## src/rtl/count_sequencer.sv

```systemverilog
// count_sequencer: run-control sequencer for the two-digit BCD counter path.
// Turns start/stop/clear buttons into an IDLE/RUN/PAUSE/DONE Moore FSM,
// divides clk down to the count tick, owns the BCD units/tens registers and
// produces the blank strobe for the terminal alarm blink.
// Optional feature: define DEBOUNCE_EN to insert a per-button debouncer
// between the synchronizer and the edge detector.
module count_sequencer #(
  parameter int TICK_DIV   = 50,
  parameter int BLINK_DIV  = 4,
  parameter int DEB_CYCLES = 4
) (
  input  logic       clk,
  input  logic       rst_n,
  input  logic       btn_start,
  input  logic       btn_stop,
  input  logic       btn_clear,
  input  logic       dir_up,
  input  logic       wrap_en,
  input  logic       load_en,
  input  logic [3:0] load_dec,
  input  logic [3:0] load_uni,
  output logic [3:0] dec,
  output logic [3:0] uni,
  output logic       blank,
  output logic       running,
  output logic       done
);

  localparam logic [1:0] IDLE  = 2'd0;
  localparam logic [1:0] RUN   = 2'd1;
  localparam logic [1:0] PAUSE = 2'd2;
  localparam logic [1:0] DONE  = 2'd3;

  localparam int DIV_W = $clog2(TICK_DIV);
  localparam int BLK_W = $clog2(BLINK_DIV + 1);
  localparam logic [DIV_W-1:0] DIV_LAST = DIV_W'(TICK_DIV - 1);
  localparam logic [BLK_W-1:0] BLK_LAST = BLK_W'(BLINK_DIV - 1);

  // Button vector order: bit 0 start, bit 1 stop, bit 2 clear.
  logic [2:0] w_btn;
  logic [2:0] w_level;
  logic [2:0] r_sync1, r_sync2, r_prev, r_pulse;

  assign w_btn = {btn_clear, btn_stop, btn_start};

  // Two-flop synchronizer for the asynchronous buttons.
  // NOTE: sequential state uses non-blocking assignments so every flop samples
  // pre-edge values; blocking here would collapse the two sync stages into one.
  always_ff @(posedge clk or negedge rst_n) begin
    if (!rst_n) begin
      r_sync1 <= '0;
      r_sync2 <= '0;
    end else begin
      r_sync1 <= w_btn;
      r_sync2 <= r_sync1;
    end
  end

`ifdef DEBOUNCE_EN
  localparam int DEB_W = $clog2(DEB_CYCLES + 1);
  localparam logic [DEB_W-1:0] DEB_LAST = DEB_W'(DEB_CYCLES - 1);

  logic [2:0]       r_acc;
  logic [DEB_W-1:0] r_deb_cnt [3];

  // Debouncer: accept a new level after DEB_CYCLES consecutive differing samples.
  // NOTE: this counter array is reset explicitly; unlike RAM-style storage it is
  // a handful of flops whose stale values would otherwise fire spurious pulses.
  always_ff @(posedge clk or negedge rst_n) begin
    if (!rst_n) begin
      r_acc <= '0;
      for (int i = 0; i < 3; i++) r_deb_cnt[i] <= '0;
    end else begin
      for (int i = 0; i < 3; i++) begin
        if (r_sync2[i] != r_acc[i]) begin
          if (r_deb_cnt[i] == DEB_LAST) begin
            r_acc[i]     <= r_sync2[i];
            r_deb_cnt[i] <= '0;
          end else begin
            r_deb_cnt[i] <= r_deb_cnt[i] + DEB_W'(1);
          end
        end else begin
          r_deb_cnt[i] <= '0;
        end
      end
    end
  end

  assign w_level = r_acc;
`else
  localparam int deb_cycles_unused = DEB_CYCLES;
  assign w_level = r_sync2;
`endif

  // Registered rising-edge detect: one-cycle pulse per accepted press.
  always_ff @(posedge clk or negedge rst_n) begin
    if (!rst_n) begin
      r_prev  <= '0;
      r_pulse <= '0;
    end else begin
      r_prev  <= w_level;
      r_pulse <= w_level & ~r_prev;
    end
  end

  logic w_start, w_stop, w_clr;
  assign w_start = r_pulse[0];
  assign w_stop  = r_pulse[1];
  assign w_clr   = r_pulse[2];

  logic [1:0]       r_state, w_state_nx;
  logic [DIV_W-1:0] r_div;
  logic [BLK_W-1:0] r_blk_cnt;
  logic [3:0]       r_dec, r_uni;
  logic             r_blank;
  logic             w_tick;
  logic [3:0]       w_nx_dec, w_nx_uni, w_ld_dec, w_ld_uni;
  logic             w_at_term;

  // The divider only advances in RUN and DONE, so the tick is gated the same way.
  assign w_tick = ((r_state == RUN) || (r_state == DONE)) && (r_div == DIV_LAST);

  assign w_ld_dec = (load_dec > 4'd9) ? 4'd9 : load_dec;
  assign w_ld_uni = (load_uni > 4'd9) ? 4'd9 : load_uni;

  // BCD step in the currently selected direction, always wrapping arithmetically.
  // NOTE: every always_comb output gets a default first so no path infers a latch.
  always_comb begin
    w_nx_dec = r_dec;
    w_nx_uni = r_uni;
    if (dir_up) begin
      if (r_uni == 4'd9) begin
        w_nx_uni = 4'd0;
        w_nx_dec = (r_dec == 4'd9) ? 4'd0 : r_dec + 4'd1;
      end else begin
        w_nx_uni = r_uni + 4'd1;
      end
    end else begin
      if (r_uni == 4'd0) begin
        w_nx_uni = 4'd9;
        w_nx_dec = (r_dec == 4'd0) ? 4'd9 : r_dec - 4'd1;
      end else begin
        w_nx_uni = r_uni - 4'd1;
      end
    end
    // Terminal is judged on the landing value, so starting at 99/00 steps away.
    w_at_term = dir_up ? ((w_nx_dec == 4'd9) && (w_nx_uni == 4'd9))
                       : ((w_nx_dec == 4'd0) && (w_nx_uni == 4'd0));
  end

  // Next-state logic with pulse priority clear > stop > start.
  always_comb begin
    w_state_nx = r_state;
    if (w_clr) begin
      w_state_nx = IDLE;
    end else begin
      case (r_state)
        IDLE:    if (!w_stop && w_start) w_state_nx = RUN;
        RUN: begin
          if (w_stop)                           w_state_nx = PAUSE;
          else if (w_tick && !wrap_en && w_at_term) w_state_nx = DONE;
        end
        PAUSE:   if (!w_stop && w_start) w_state_nx = RUN;
        DONE:    w_state_nx = DONE;
        default: w_state_nx = IDLE;
      endcase
    end
  end

  // State register.
  always_ff @(posedge clk or negedge rst_n) begin
    if (!rst_n) r_state <= IDLE;
    else        r_state <= w_state_nx;
  end

  // Tick divider: restarts on IDLE->RUN, holds in PAUSE to keep tick phase.
  always_ff @(posedge clk or negedge rst_n) begin
    if (!rst_n) begin
      r_div <= '0;
    end else if (w_clr || ((r_state == IDLE) && (w_state_nx == RUN))) begin
      r_div <= '0;
    end else if ((r_state == RUN) || (r_state == DONE)) begin
      r_div <= w_tick ? '0 : r_div + DIV_W'(1);
    end
  end

  // Count registers: step on tick in RUN, preset load only in IDLE/PAUSE.
  always_ff @(posedge clk or negedge rst_n) begin
    if (!rst_n) begin
      r_dec <= '0;
      r_uni <= '0;
    end else if (w_clr) begin
      r_dec <= '0;
      r_uni <= '0;
    end else if ((r_state == RUN) && w_tick) begin
      r_dec <= w_nx_dec;
      r_uni <= w_nx_uni;
    end else if (load_en && ((r_state == IDLE) || (r_state == PAUSE))) begin
      r_dec <= w_ld_dec;
      r_uni <= w_ld_uni;
    end
  end

  // Alarm blink: toggle blank every BLINK_DIV ticks while in DONE.
  always_ff @(posedge clk or negedge rst_n) begin
    if (!rst_n) begin
      r_blk_cnt <= '0;
      r_blank   <= 1'b0;
    end else if (w_clr) begin
      r_blk_cnt <= '0;
      r_blank   <= 1'b0;
    end else if ((r_state == DONE) && w_tick) begin
      if (r_blk_cnt == BLK_LAST) begin
        r_blk_cnt <= '0;
        r_blank   <= ~r_blank;
      end else begin
        r_blk_cnt <= r_blk_cnt + BLK_W'(1);
      end
    end
  end

  assign dec     = r_dec;
  assign uni     = r_uni;
  assign blank   = r_blank;
  assign running = (r_state == RUN);
  assign done    = (r_state == DONE);

endmodule

```

## config.mk

```make
export PLATFORM = asap7
export DESIGN_NAME = count_sequencer
export DESIGN_NICKNAME = d
export VERILOG_FILES = /design/src/rtl/count_sequencer.sv
export SDC_FILE = /design/constraint.sdc
export NUM_CORES = 1
export LEC_CHECK = 0
export ABC_AREA = 1
export BUFFER_PORTS_ARGS = -buffer_cell BUFx4_ASAP7_75t_R
export CAP_MARGIN = 0
export CORE_AREA = 1 1 10.3 10.5
export CORNER = BC
export DETAILED_ROUTE_END_ITERATION = 8
export DIE_AREA = 0 0 11.3 11.5
export PLACE_DENSITY = 0.61
export SLEW_MARGIN = 30
export SYNTH_ARGS = -nofsm -noshare
export SYNTH_HDL_FRONTEND = slang
export SYNTH_SLANG_ARGS = --single-unit
```

## constraint.sdc

```tcl
# times in ps, capacitances in fF
create_clock -name clk -period 260 [get_ports clk]
set_input_delay 13 -clock clk [delete_from_list [all_inputs] [get_ports clk]]
set_output_delay 13 -clock clk [all_outputs]
set_load 0.5 [all_outputs]
```

After elaboration in Yosys (flattened, before gate mapping)
Index checks and enable logic that the tools add are counted.
{"block": "word_totals", "register_bits": 32, "in_bits": 16}
{"block": "op_classes", "add_sub_neg": 6, "n_lt_le_gt_ge": 2, "n_eq_ne": 10, "muxes": 31, "bitwise": 3, "n_reduce_logical": 26}
{"op": "two-way mux 4 bit", "count": 16}
{"op": "two-way mux 6 bit", "count": 3}
{"op": "== test 4 bit, second input constant", "count": 4}
{"op": "logical NOT 4 bit", "count": 4}
{"op": "logical AND 1 bit", "count": 10}
{"op": "two-way mux 3 bit", "count": 3}
{"op": "adder 4 x 1 -> 4 bit, second input constant", "count": 2}
{"op": "> comparator 4 bit, second input constant", "count": 2}
{"op": "two-way mux 2 bit", "count": 4}
{"op": "subtractor 4 x 1 -> 4 bit, second input constant", "count": 2}
{"op": "adder 6 x 1 -> 6 bit, second input constant", "count": 1}
{"op": "== test 6 bit, second input constant", "count": 1}
{"op": "case mux 2 bit (3 select lines)", "count": 1}
{"op": "nonzero test 2 bit", "count": 3}
{"op": "== test 2 x 1 -> 1 bit, second input constant", "count": 2}
{"op": "== test 2 bit, second input constant", "count": 2}
{"op": "two-way mux 1 bit", "count": 4}
{"op": "adder 3 x 1 -> 3 bit, second input constant", "count": 1}
{"op": "bitwise AND 3 bit", "count": 1}
{"op": "== test 3 x 2 -> 1 bit, second input constant", "count": 1}
{"op": "logical OR 1 bit", "count": 3}
{"op": "inverter 3 bit", "count": 1}
{"op": "nonzero test 3 bit", "count": 1}
{"op": "logical NOT 1 bit", "count": 2}
{"op": "4 further kinds", "count": 4}

Depth between registers and ports, before layout
Gate-level depths: netlist of the first run.
{"block": "depth", "word_depth": 16, "ltp_mapped": 12}

Worst setup path after synthesis of the first run
OpenSTA, ideal clock, no wires.
{"block": "synth_timing", "kind": "register to register", "from": "reg r_uni[0], in the netlist uni[0]", "to": "reg r_state[1]", "arrival_ps": 179.3, "t_required_ps": 245.0, "setup_slack_ps": 65.8, "path_stages_with_launch": 12, "path_buffers": 1, "period_less_slack_ps": 194.2, "cell_sequence": "DFFASRHQNx1 > BUFx12f > NAND2x2 > NOR2x2 > NAND2x2 > AND2x2 > OAI21x1 > NAND2x1 > AOI21x1 > NOR2x1 > NAND2x1 > AOI21x1"}
{"block": "synth_between", "elab_chain_len": 11}
{"element": "from (decl)", "line": "114", "rtl": "logic [3:0] r_dec, r_uni;"}
{"element": "from (signal assigned)", "line": "197", "rtl": "r_uni <= w_nx_uni;"}
{"element": "from (signal assigned)", "line": "200", "rtl": "r_uni <= w_ld_uni;"}
{"element": "subtractor 4 x 1 -> 4 bit (tied with other cells)", "line": "143", "rtl": "w_nx_uni = r_uni - 4'd1;"}
{"element": "two-way mux 4 bit, on equally long branches", "line": "139, 132"}
{"element": "two-way mux 4 bit", "line": "131", "rtl": "if (dir_up) begin"}
{"element": "== test 4 bit / logical NOT 4 bit (equally long branches)", "line": "147, 148"}
{"element": "logical AND 1 bit, on equally long branches", "line": "147, 148"}
{"element": "two-way mux 1 bit *", "line": "147", "rtl": "w_at_term = dir_up ? ((w_nx_dec == 4'd9) && (w_nx_uni == 4'd9))"}
{"element": "logical AND 1 bit *", "line": "161", "rtl": "else if (w_tick && !wrap_en && w_at_term) w_state_nx = DONE;"}
{"element": "two-way mux 2 bit *", "line": "161"}
{"element": "two-way mux 2 bit *", "line": "160", "rtl": "if (w_stop) w_state_nx = PAUSE;"}
{"element": "case mux 2 bit (3 select lines) *", "line": "157", "rtl": "case (r_state)"}
{"element": "two-way mux 2 bit *", "line": "154", "rtl": "if (w_clr) begin"}
{"element": "net w_state_nx[1]", "line": "111", "rtl": "logic [1:0] r_state, w_state_nx;"}
{"element": "to (signal assigned)", "line": "173", "rtl": "else r_state <= w_state_nx;"}
{"element": "to (decl)", "line": "111"}
Mark *: on every way through the listed nets, which the timed path passes. The rest lies on a longest branch.
A chain may end at the register's enable or synchronous reset.

Final worst setup path of the first run
{"block": "layout_timing", "from": "reg r_uni[2], in the netlist uni[2]", "to": "reg r_state[1]"}
Same word-level chain as after synthesis.

==> results by group, run 1 <==
Outcome
  • Status: finished, final reports clean

Floorplanning
  • Die width: 11.30 µm
  • Die Y: 11.50 µm
  • Ports: 27
  • Die footprint: 130.0 µm²
  • Core Area: 84.77 µm²
  • Initial Utilization: 0.3922
  • Site Rows: 34

Setup path
  • Worst setup path start: uni[2]
  • Crit start category: flop
  • Crit Path Max Fanout: 8
  • CP delay by family, top: simple AND/OR/NAND/NOR gates
  • WP buf/inv: 1
  • Worst path required time: 286 ps
  • CP Capture Type: flop
  • Reg2Reg Depth: 10
  • WP data arrival: 253 ps
  • Crit-path max cell delay: 72 ps
  • R2R Setup Slk: 33 ps
  • CP Class: reg -> reg
  • Reg2Reg Launch Point: uni[2]
  • Reg-to-reg endpoint: r_state[1]
  • CP cell instances: INVx4, NOR2x2, NAND2x2, AND2x2, OAI21x1, NAND2x1, AOI21x1, NOR2x1, NAND2x1, AOI21x1
  • Slowest stage cell, crit path: DFFASRHQNx1

Placement
  • DP Worst Slack: 39.23 ps
  • IO buf count: 26
  • Dpl hpwl: 446.5 µm
  • Routability cong.: 0.5117

Logic synthesis
  • Sequential share of the synthesized area: 0.3649
  • Syn Inst Count: 249
  • Top cell type's share of synthesized area: 0.3649
  • Synth area leaders: DFFASRHQNx1 (36%), NOR2x1 (7.1%), NAND2x1 (6.1%)
  • Count of cell types in the netlist: 32
  • Async S/R FF share, synth: 1.000
  • Ys Warns: 1
  • Post-synthesis cell type with the largest combined area: DFFASRHQNx1
  • Mapped Area: 33.24 µm²
  • Primary FF master, synth: DFFASRHQNx1
  • Register bit total from synthesis: 32
  • Syn_area_per_cell: approximately 0.13 µm²

Power and ir drop
  • P per Cell Area: between 10,000 and 15,000 nW/µm²
  • Peak supply drop: 3.077 mV
  • Static leakage: 20.09 nW

Finish
  • Register area: 12.13 µm²
  • Final #Nets: between 300 and 400
  • Antenna diode count: 0
  • Area delta synth->final: 18.60%
  • Area of the multi-input gates: roughly 17 µm²
  • Filler cell count in the final layout: 452
  • Share of layout cells above drive strength 1: 0.3250

Timing
  • Slew Limit Fails: 0
  • Final setup vio count: 0
  • Clock skew: 3.543 ps
  • Final Hold Viols: 0
  • Setup TNS: 0 ps
  • Minimum clock period: 227.3 ps
  • Worst Tran Pin Value: 102.3 ps
  • Final period utilization: 0.8744
  • Final worst setup slack: 32.66 ps
  • Fmax: 4399 MHz
  • Headroom to the max-slew limit: 0.6803
  • Unrepaired setup endpoints after global routing: false

Drt
  • Initial DRC count: 16
  • Vias per cell: 5.624
  • Routed WL: 557 µm
  • Post-DRT Antenna Nets: 0
  • Routed vias: 2,182
  • DRT Pass-1 Iters: 2
  • Post-DR wirelength/cell: 1.436 µm
  • # DRC: 0

Min path
  • Hold path cells: 4
  • HP Class: in -> reg
  • Hold EP: dec[3]
  • Min-delay src: load_dec[3]

Clocking
  • Hold buffer count at cts: 12
  • CTS tree: done
  • Post-CTS sizing: 0
  • Worst skew pair latency: 39 ps
  • H-tree level count: 2
  • Sink Count: 32
  • CTS max path bufs: 2
  • Clock root cell: BUFx2
  • Post-CTS setup buffer count: 0
  • CTS buffer count: 5
  • Clk pin slew, worst setup/hold paths: 27 ps

GRT
  • Vias in the first global route: 2,179
  • Gr usage total: 0.05700
  • First-pass GRT wire length: 974 µm
  • Global route overflow: 0
  • Largest net degree at the start of global routing: 33

Job
  • Max cap viols: 0
==> sequential cells by signal, summed over array words and instances (netlist names) <==
| name | flops |
|---|---|
| blank | 1 |
| dec | 4 |
| r_blk_cnt | 3 |
| r_div | 6 |
| r_prev | 3 |
| r_pulse | 3 |
| r_state | 2 |
| r_sync1 | 3 |
| r_sync2 | 3 |
| uni | 4 |
==> kinds of logic (layout without fill, tap and decap cells) <==
logic type / after synthesis / count (layout) / synth area share
AOI/OAI and AO/OA: 62 / 62 / 0.2035
xor gates and xnor gates: 4 / 4 / 0.01930
and+or+nand+nor: 97 / 97 / 0.2934
DFF: 32 / 32 / 0.3649
buffers and inverters: 53 / 93 / 0.1175
other: 1 / 32 / 0.001316
==> worst register-to-register path: cells and delay by family (launching register included) <==
family | cells | stage delay (ps)
DFF | 1 | 72
AOI/OAI and AO/OA | 3 | 30
and+or+nand+nor | 6 | 89
buffers and inverters | 1 | 23
==> synth_stat cells, types with 2 or more instances <==
cell type / instances
NOR2x2: 3
OA21x2: 11
INVx4: 3
NOR2x1: 27
AOI21x1: 11
BUFx6f: 3
BUFx12f: 3
XOR2x2: 4
OAI21x1: 17
AO21x1: 13
NOR3x1: 2
INVx1: 33
AND2x2: 16
NAND3x1: 6
NAND2x2: 7
INVx2: 6
AND3x1: 9
OR2x2: 2
DFFASRHQNx1: 32
NAND2x1: 23
AO32x1: 7
==> power breakdown <==
part,switching [W],internal (W)
logic,0.0000952,0.0000701
registers,0.0000188,0.000138
clock network,0.0000752,0.0000345
total,0.000189,0.000243
==> final cells by class <==
cell class / instances / area share
multi-input combinational: 163 / 0.4353
sequential: 32 / 0.3077
timing repair buffer: 41 / 0.09615
inverter: 44 / 0.05880
tap: 68 / 0.05030
tie: 32 / 0.03550
clock buffer: 5 / 0.009246
clock inverter: 3 / 0.007027
==> metrics by stage <==
stage	area, µm²	util	hold WS [ps]	total power (W)	instances
finish	39.42	0.4651	4.355	0.0004322	388
global route	39.42	0.4651	3.390	0.0004511	388
CTS	39.42	0.4651	3.015	0.0004372	388
detailed placement	37.91	0.4472	19.30	0.0003236	368
global placement	37.91	0.4472	19.29	0.0003232	368
floorplan	34.60	-	-3.904	0.0003017	280
==> per-layer routing <==
layer / vias to the layer above / wire, µm / part of all wire / GRT usage
M4: 19 / 31 / 0.056 / 0.01610
M7: - / 0 / 0 / 0
M1: 898 / - / - / -
M3: 65 / 287 / 0.52 / 0.1178
M6: 0 / 0 / 0 / 0
M2: 1200 / 221 / 0.40 / 0.1281
M5: 0 / 18 / 0.032 / 0.01583
==> cells in the final DEF (no fill, tap or decap), types with 2 or more instances in the layout <==
cell type	count
AND2x2	16
AND3x1	9
AO21x1	13
AO32x1	7
AOI21x1	11
BUFx2	17
BUFx3	3
BUFx4	26
DFFASRHQNx1	32
INVx1	33
INVx2	6
INVx4	5
NAND2x1	23
NAND2x2	7
NAND3x1	6
NOR2x1	27
NOR2x2	3
NOR3x1	2
OA21x2	11
OAI21x1	17
OR2x2	2
TIEHIx1	32
XOR2x2	4
==> how the worst max path moves through the flow <==
stage	slack, ps	endpoint	cells after the start
after floorplan	66	r_state[1]	11
after global placement	39	r_state[1]	10
after detailed placement	39	r_state[1]	10
after CTS	35	r_state[1]	10
after global routing	25	r_state[1]	10
final	33	r_state[1]	10
No activity file was read; power rests on OpenSTA's default activity.
==> run 2, diff against run 1 <==
--- a/config.mk
+++ b/config.mk
@@ -8,10 +8,10 @@
 export ABC_AREA = 1
 export BUFFER_PORTS_ARGS = -buffer_cell BUFx4_ASAP7_75t_R
 export CAP_MARGIN = 0
-export CORE_AREA = 1 1 10.3 10.5
+export CORE_AREA = 2 2 11.3 11.5
 export CORNER = BC
 export DETAILED_ROUTE_END_ITERATION = 8
-export DIE_AREA = 0 0 11.3 11.5
+export DIE_AREA = 0 0 13.3 13.5
 export PLACE_DENSITY = 0.61
 export SLEW_MARGIN = 30
 export SYNTH_ARGS = -nofsm -noshare
==> results by group, run 2 (synthesized netlist as in run 1, its figures left out) <==
Setup path
  • R2R Setup Slk: 37 ps (+4 ps)
  • Crit start category: flop
  • Worst path required time: 286 ps (about the same)
  • Reg2Reg Launch Point: uni[2]
  • CP Class: reg -> reg
  • Reg-to-reg endpoint: r_state[1]
  • CP Capture Type: flop
  • Reg2Reg Depth: 10 (unchanged)
  • WP data arrival: 249 ps (-4 ps)
  • Worst setup path start: uni[2]
  • Crit Path Max Fanout: 8 (unchanged)

Clocking
  • CTS tree: done
  • CTS max path bufs: 2 (unchanged)
  • CTS buffer count: 5 (unchanged)
  • Post-CTS setup buffer count: 0 (unchanged)
  • H-tree level count: 2 (unchanged)
  • Sink Count: 32 (unchanged)
  • Clk pin slew, worst setup/hold paths: 21 ps (-5 ps)
  • Clock root cell: BUFx2
  • Worst skew pair latency: 36 ps (-3 ps)

Outcome
  • Status: finished, final reports clean

Finish
  • Filler cell count in the final layout: 456 (+0.88%)
  • Share of layout cells above drive strength 1: 0.3229 (-0.002116)
  • Most frequent cells in the layout: INVx1 (33), DFFASRHQNx1 (32), TIEHIx1 (32)
  • Final #Nets: 335 (unchanged)
  • Area delta synth->final: 18.82%
  • Register area: 12.13 µm² (unchanged)
  • Largest Register: r_div
  • Antenna diode count: 0 (unchanged)
  • Commonest non-fill, non-tap cell in the layout: INVx1
  • Area of the multi-input gates: 17.16 µm² (unchanged)
  • Max reg flops: 6 (unchanged)

Drt
  • Initial DRC count: 43 (+27)
  • Routed vias: 2,180 (-0.092%)
  • Routed WL: 596 µm (+7.0%)
  • DRT Pass-1 Iters: 2 (unchanged)
  • Post-DR wirelength/cell: 1.540 µm (+7.3%)
  • # DRC: 0 (unchanged)
  • Vias per cell: 5.633 (+0.17%)
  • Post-DRT Antenna Nets: 0 (unchanged)

Power and ir drop
  • P per Cell Area: 11,230 nW/µm² (+2.4%)
  • Static leakage: 20.18 nW (+0.46%)
  • Peak supply drop: 2.809 mV (-8.7%)
  • Pwr Total: 0.0004434 W (+2.6%)

Min path
  • Min-delay src: load_dec[3]
  • HP Class: in -> reg
  • Hold EP: dec[3]
  • Hold path cells: 4 (unchanged)

Timing
  • Unrepaired setup endpoints after global routing: false
  • Final Hold Viols: 0 (unchanged)
  • Headroom to the max-slew limit: 0.6816 (+0.001240)
  • Final period utilization: 0.8583 (-0.01606)
  • Final setup vio count: 0 (unchanged)
  • Fmax: 4481 MHz (+1.9%)
  • Setup TNS: 0 ps (unchanged)
  • Clock skew: 2.590 ps (-0.9527 ps)
  • Minimum clock period: 223.2 ps (-4.176 ps)
  • Worst Tran Pin Value: 101.9 ps (-0.3968 ps)
  • Final worst setup slack: 36.83 ps (+4.176 ps)
  • Slew Limit Fails: 0 (unchanged)
  • Worst hold margin: 7.240 ps (+2.886 ps)

Floorplanning
  • Core Area: 84.77 µm² (unchanged)
  • Die footprint: 179.6 µm² (+38%)
  • Die width: 13.30 µm (+18%)
  • Initial Utilization: 0.3922 (unchanged)
  • Ports: 27 (unchanged)
  • Site Rows: 34 (unchanged)
  • Die Y: 13.50 µm (+17%)

Placement
  • IO buf count: 26 (unchanged)
  • Routability cong.: 0.5263 (+2.9%)
  • Dpl hpwl: 480.9 µm (+7.7%)
  • DP Worst Slack: 38.81 ps (-0.4114 ps)

GRT
  • Vias in the first global route: 2,038 (-6.5%)
  • Largest net degree at the start of global routing: 33 (unchanged)
  • Global route overflow: 0 (unchanged)
  • Gr usage total: 0.04099 (-0.01601)
  • First-pass GRT wire length: 971 µm (-0.31%)

Job
  • Max cap viols: 0 (unchanged)
run 2: cell types whose count changed in the layout (fill, tap and decap cells not counted), sizes merged:
cell,before,now
BUF,46,48
INV,47,44
run 2: area by class of cell:
type                       count  share of cell area
inverter                      44             0.05869
clock buffer                   7             0.01809
multi-input combinational    163              0.4345
tap                           68             0.05020
timing repair buffer          41             0.09598
tie                           32             0.03544
sequential                    32              0.3071
run 2: metal layers:
metal,up-vias,wire length [µm],global-route usage
M7,-,0,0
M6,0,0,0
M5,0,20,0.01249
M4,19,34,0.01376
M3,62,308,0.08644
M2,1202,233,0.08589
M1,897,-,-
run 2: where the power goes:
group / internal [W] / switching (W)
registers: 0.000138 / 0.0000188
clock network: 0.0000603 / 0.0000601
logic: 0.0000701 / 0.0000956
total: 0.000269 / 0.000175
run 2: worst max path at each step:
stage,endpoint,slack (ps),cells after the start
floorplan,r_state[1],66,11
detailed placement,r_state[1],39,10
finish,r_state[1],37,10
global placement,r_state[1],37,10
global route,r_state[1],28,10
CTS,r_state[1],36,10
run 2: stage by stage:
step / util / instances / area, µm²
floorplan: - / 280 / 34.60
global placement: 0.4472 / 368 / 37.91
detailed placement: 0.4472 / 368 / 37.91
CTS: 0.4634 / 384 / 39.28
global route: 0.4659 / 387 / 39.50
finish: 0.4659 / 387 / 39.50
run 2: what timing repair did:
item                                   in CTS  in global routing
hold buffers                                9                  3
resized for setup                           0                  0
endpoints found under the hold margin      36                  3
run 2: worst max-delay path, stage by stage, from the launching register on:
cell         delay, ps
DFFASRHQNx1         70
INVx4               23
NOR2x2              18
NAND2x2             14
AND2x2              17
OAI21x1              7
NAND2x1             20
AOI21x1             13
NOR2x1              10
NAND2x1              9
AOI21x1              9
==> run 3, diff against run 2 <==
--- a/config.mk
+++ b/config.mk
@@ -5,14 +5,14 @@
 export SDC_FILE = /design/constraint.sdc
 export NUM_CORES = 1
 export LEC_CHECK = 0
-export ABC_AREA = 1
+export ABC_AREA = 0
 export BUFFER_PORTS_ARGS = -buffer_cell BUFx4_ASAP7_75t_R
 export CAP_MARGIN = 0
-export CORE_AREA = 2 2 11.3 11.5
+export CORE_AREA = 2 2 11.1 10.4
 export CORNER = BC
 export DETAILED_ROUTE_END_ITERATION = 8
-export DIE_AREA = 0 0 13.3 13.5
-export PLACE_DENSITY = 0.61
+export DIE_AREA = 0 0 13.1 12.4
+export PLACE_DENSITY = 0.62
 export SLEW_MARGIN = 30
 export SYNTH_ARGS = -nofsm -noshare
 export SYNTH_HDL_FRONTEND = slang
==> results by group, run 3 <==
Floorplanning
  • Die Y: 12.40 µm (-8.1%)
  • Die footprint: 162.4 µm² (-9.5%)
  • Core Area: 73.05 µm² (-14%)
  • Ports: 27 (unchanged)
  • Initial Utilization: 0.3914 (-0.0007418)
  • Die width: 13.10 µm (-1.5%)
  • Site Rows: 30 (-12%)

Finish
  • Filler cell count in the final layout: 390 (-14%)
  • Share of layout cells above drive strength 1: 0.4007 (+0.07785)
  • Final #Nets: 287 (-14%)
  • Area delta synth->final: 21.98%
  • Area of the multi-input gates: 13.69 µm² (-20%)
  • Max reg flops: 6 (unchanged)
  • Finished Core Util: 0.4774 (+0.01150)
  • Most frequent cells in the layout: DFFASRHQNx1 (32), TIEHIx1 (32), INVx1 (27)
  • Largest Register: r_div
  • Antenna diode count: 0 (unchanged)
  • Register area: 12.13 µm² (unchanged)

Timing
  • Worst Tran Pin Value: 106.5 ps (+4.603 ps)
  • Unrepaired setup endpoints after global routing: false
  • Final worst setup slack: 23.56 ps (-13.28 ps)
  • Slew Limit Fails: 0 (unchanged)
  • Headroom to the max-slew limit: 0.6672 (-0.01439)
  • Final setup vio count: 0 (unchanged)
  • Worst hold margin: 7.996 ps (+0.7557 ps)
  • Clock skew: 3.164 ps (+0.5739 ps)
  • Final period utilization: 0.9094 (+0.05106)
  • Minimum clock period: 236.4 ps (+13.28 ps)
  • Setup TNS: 0 ps (unchanged)
  • Final Hold Viols: 0 (unchanged)
  • Fmax: 4229 MHz (-5.6%)

Clocking
  • CTS tree: done
  • Worst skew pair latency: 37 ps (about the same)
  • H-tree level count: 2 (unchanged)
  • CTS max path bufs: 2 (unchanged)
  • Sink Count: 32 (unchanged)
  • Clock root cell: BUFx2
  • Post-CTS setup buffer count: 0 (unchanged)
  • CTS buffer count: 5 (unchanged)
  • Clk pin slew, worst setup/hold paths: 23 ps (about the same)

Power and ir drop
  • Gate power share: 0.325 (-0.049)
  • Static leakage: 17.74 nW (-12%)
  • Peak supply drop: 3.158 mV (+12%)
  • NetSw: 0.0001435 W (-18%)
  • Sw frac: 0.3398 (-0.05372)
  • Pwr Total: 0.0004222 W (-4.8%)
  • Flop pwr share: 0.386 (+0.031)
  • P per Cell Area: 12,110 nW/µm² (+7.8%)
  • Part of the power in the clock network: 0.289 (+0.017)
  • Power Internal: 0.0002787 W (+3.6%)

Logic synthesis
  • Async S/R FF share, synth: 1.000 (unchanged)
  • Top cell type's share of synthesized area: 0.4243 (+0.05936)
  • Primary FF master, synth: DFFASRHQNx1
  • Sequential share of the synthesized area: 0.4243 (+0.05936)
  • Register bit total from synthesis: 32 (unchanged)
  • Ys Warns: 1 (unchanged)
  • Commonest cells in the synthesized netlist: DFFASRHQNx1 (32), INVx1 (27), OA211x2 (14), AND3x1 (13), OA21x2 (13)
  • Post-synthesis cell type with the largest combined area: DFFASRHQNx1
  • Syn_area_per_cell: 0.1395 µm² (+4.5%)
  • Most common cell in the netlist: DFFASRHQNx1
  • Syn Inst Count: 205 (-18%)
  • Mapped Area: 28.59 µm² (-14%)
  • Count of cell types in the netlist: 37 (+16%)
  • Synth area leaders: DFFASRHQNx1 (42%), OA211x2 (5.7%), OA21x2 (4.6%)

Drt
  • Initial DRC count: 38 (-12%)
  • Routed vias: 2,032 (-6.8%)
  • DRT Pass-1 Iters: 3 (+1)
  • Routed WL: 528 µm (-11%)
  • Vias per cell: 6.120 (+8.7%)
  • # DRC: 0 (unchanged)
  • Post-DRT Antenna Nets: 0 (unchanged)
  • Post-DR wirelength/cell: 1.590 µm (+3.3%)

Job
  • Max cap viols: 0 (unchanged)

Setup path
  • Crit start category: flop
  • R2R Setup Slk: 24 ps (-13 ps)
  • Reg-to-reg endpoint: r_state[1]
  • Crit Path Max Fanout: 9 (+1)
  • Most used cell, CP: AOI221x1
  • Worst path required time: 283 ps (-3 ps)
  • Crit-path max cell delay: 68 ps (-3 ps)
  • Slowest stage cell, crit path: DFFASRHQNx1
  • Reg2Reg Depth: 7 (-3)
  • CP cell instances: AND4x1, AND2x2, OA211x2, AOI221x1, OR5x1, AO211x2, AOI221x1
  • CP Capture Type: flop
  • WP data arrival: 259 ps (+10 ps)
  • CP Class: reg -> reg
  • WP buf/inv: 0 (-1)
  • CP delay by family, top: simple AND/OR/NAND/NOR gates
  • Reg2Reg Launch Point: uni[0]

Placement
  • DP Worst Slack: 29.05 ps (-9.768 ps)
  • Dpl hpwl: 398.5 µm (-17%)
  • IO buf count: 26 (unchanged)
  • Routability cong.: 0.5540 (+5.3%)

GRT
  • Largest net degree at the start of global routing: 33 (unchanged)
  • Gr usage total: 0.04045 (-0.0005482)
  • Global route overflow: 0 (unchanged)
  • First-pass GRT wire length: 868 µm (-11%)
  • Vias in the first global route: 1,874 (-8.0%)

Outcome
  • Status: finished, final reports clean

Min path
  • Hold path cells: 3 (-1)
  • Hold EP: uni[0]
  • HP Class: in -> reg
  • Min-delay src: load_uni[0]
-- run 3: changes by cell type after synthesis, sizes merged, moves of 9 or more --
cell   change
OR3       +10
NAND2     -24
OAI21     -14
INV       -11
OA211     +14
NOR2      -19
AOI21      -9
-- run 3: cell families (layout without fill, tap and decap cells) --
logic type	count (synthesis)	after routing	synth area share
simple gates	74	74	0.2555
compound gates	49	49	0.1953
buf+inv	44	80	0.09536
flops	32	32	0.4243
xor+xnor	5	5	0.02805
other cells	1	32	0.001530
-- run 3: worst register-to-register path: cells and delay by family (launching register included) --
family           cells  stage delay, ps
AO/OA/AOI/OAI        4              62
flip-flops           1              68
AND/OR/NAND/NOR      3              92
-- run 3: worst max-delay path by stage --
stage / startpoint / to / slack (ps) / depth (start not counted)
2_1_floorplan: r_div[4] / dec[1] / 39 / 7
3_3_place_gp: uni[0] / r_state[1] / 28 / 7
3_5_place_dp: uni[0] / r_state[1] / 29 / 7
4_1_cts: uni[0] / r_state[1] / 25 / 7
5_1_grt: uni[0] / r_state[1] / 17 / 7
6_report: uni[0] / r_state[1] / 24 / 7
-- run 3: power groups by stage --
stage / clock network [W] / registers (W) / logic [W]
6_report: 0.000122 / 0.000163 / 0.000137
5_1_grt: 0.000130 / 0.000164 / 0.000144
4_1_cts: 0.000124 / 0.000163 / 0.000137
3_5_place_dp: 0 / 0.000167 / 0.000134
3_3_place_gp: 0 / 0.000167 / 0.000134
2_1_floorplan: 0 / 0.000155 / 0.000119
-- run 3: stage by stage --
step / area (µm²) / instances
detailed placement: 33.33 / 313
floorplan: 29.95 / 236
global route: 34.88 / 332
global placement: 33.33 / 313
finish: 34.88 / 332
CTS: 34.73 / 330
-- run 3: metal layers --
layer  global-route usage  vias up  wire length, µm  share of wire
M1                      -      798                -              -
M2                0.09221     1117              207           0.39
M3                0.07723       95              246           0.47
M4                0.01619       22               45          0.085
M5                0.01215        0               27          0.051
M6                      0        0                0              0
M7                      0        -                0              0
-- run 3: final cells by class --
cell class	count	share of cell area
multi-input combinational	128	0.3926
sequential	32	0.3478
timing repair buffer	39	0.1041
tap	60	0.05017
inverter	33	0.04390
tie	32	0.04013
clock buffer	7	0.01923
clock inverter	1	0.002090
-- run 3: timing repair --
action | CTS | global route
resized for setup | 0 | 0
hold buffers | 9 | 2
hold endpoints to repair | 35 | 2
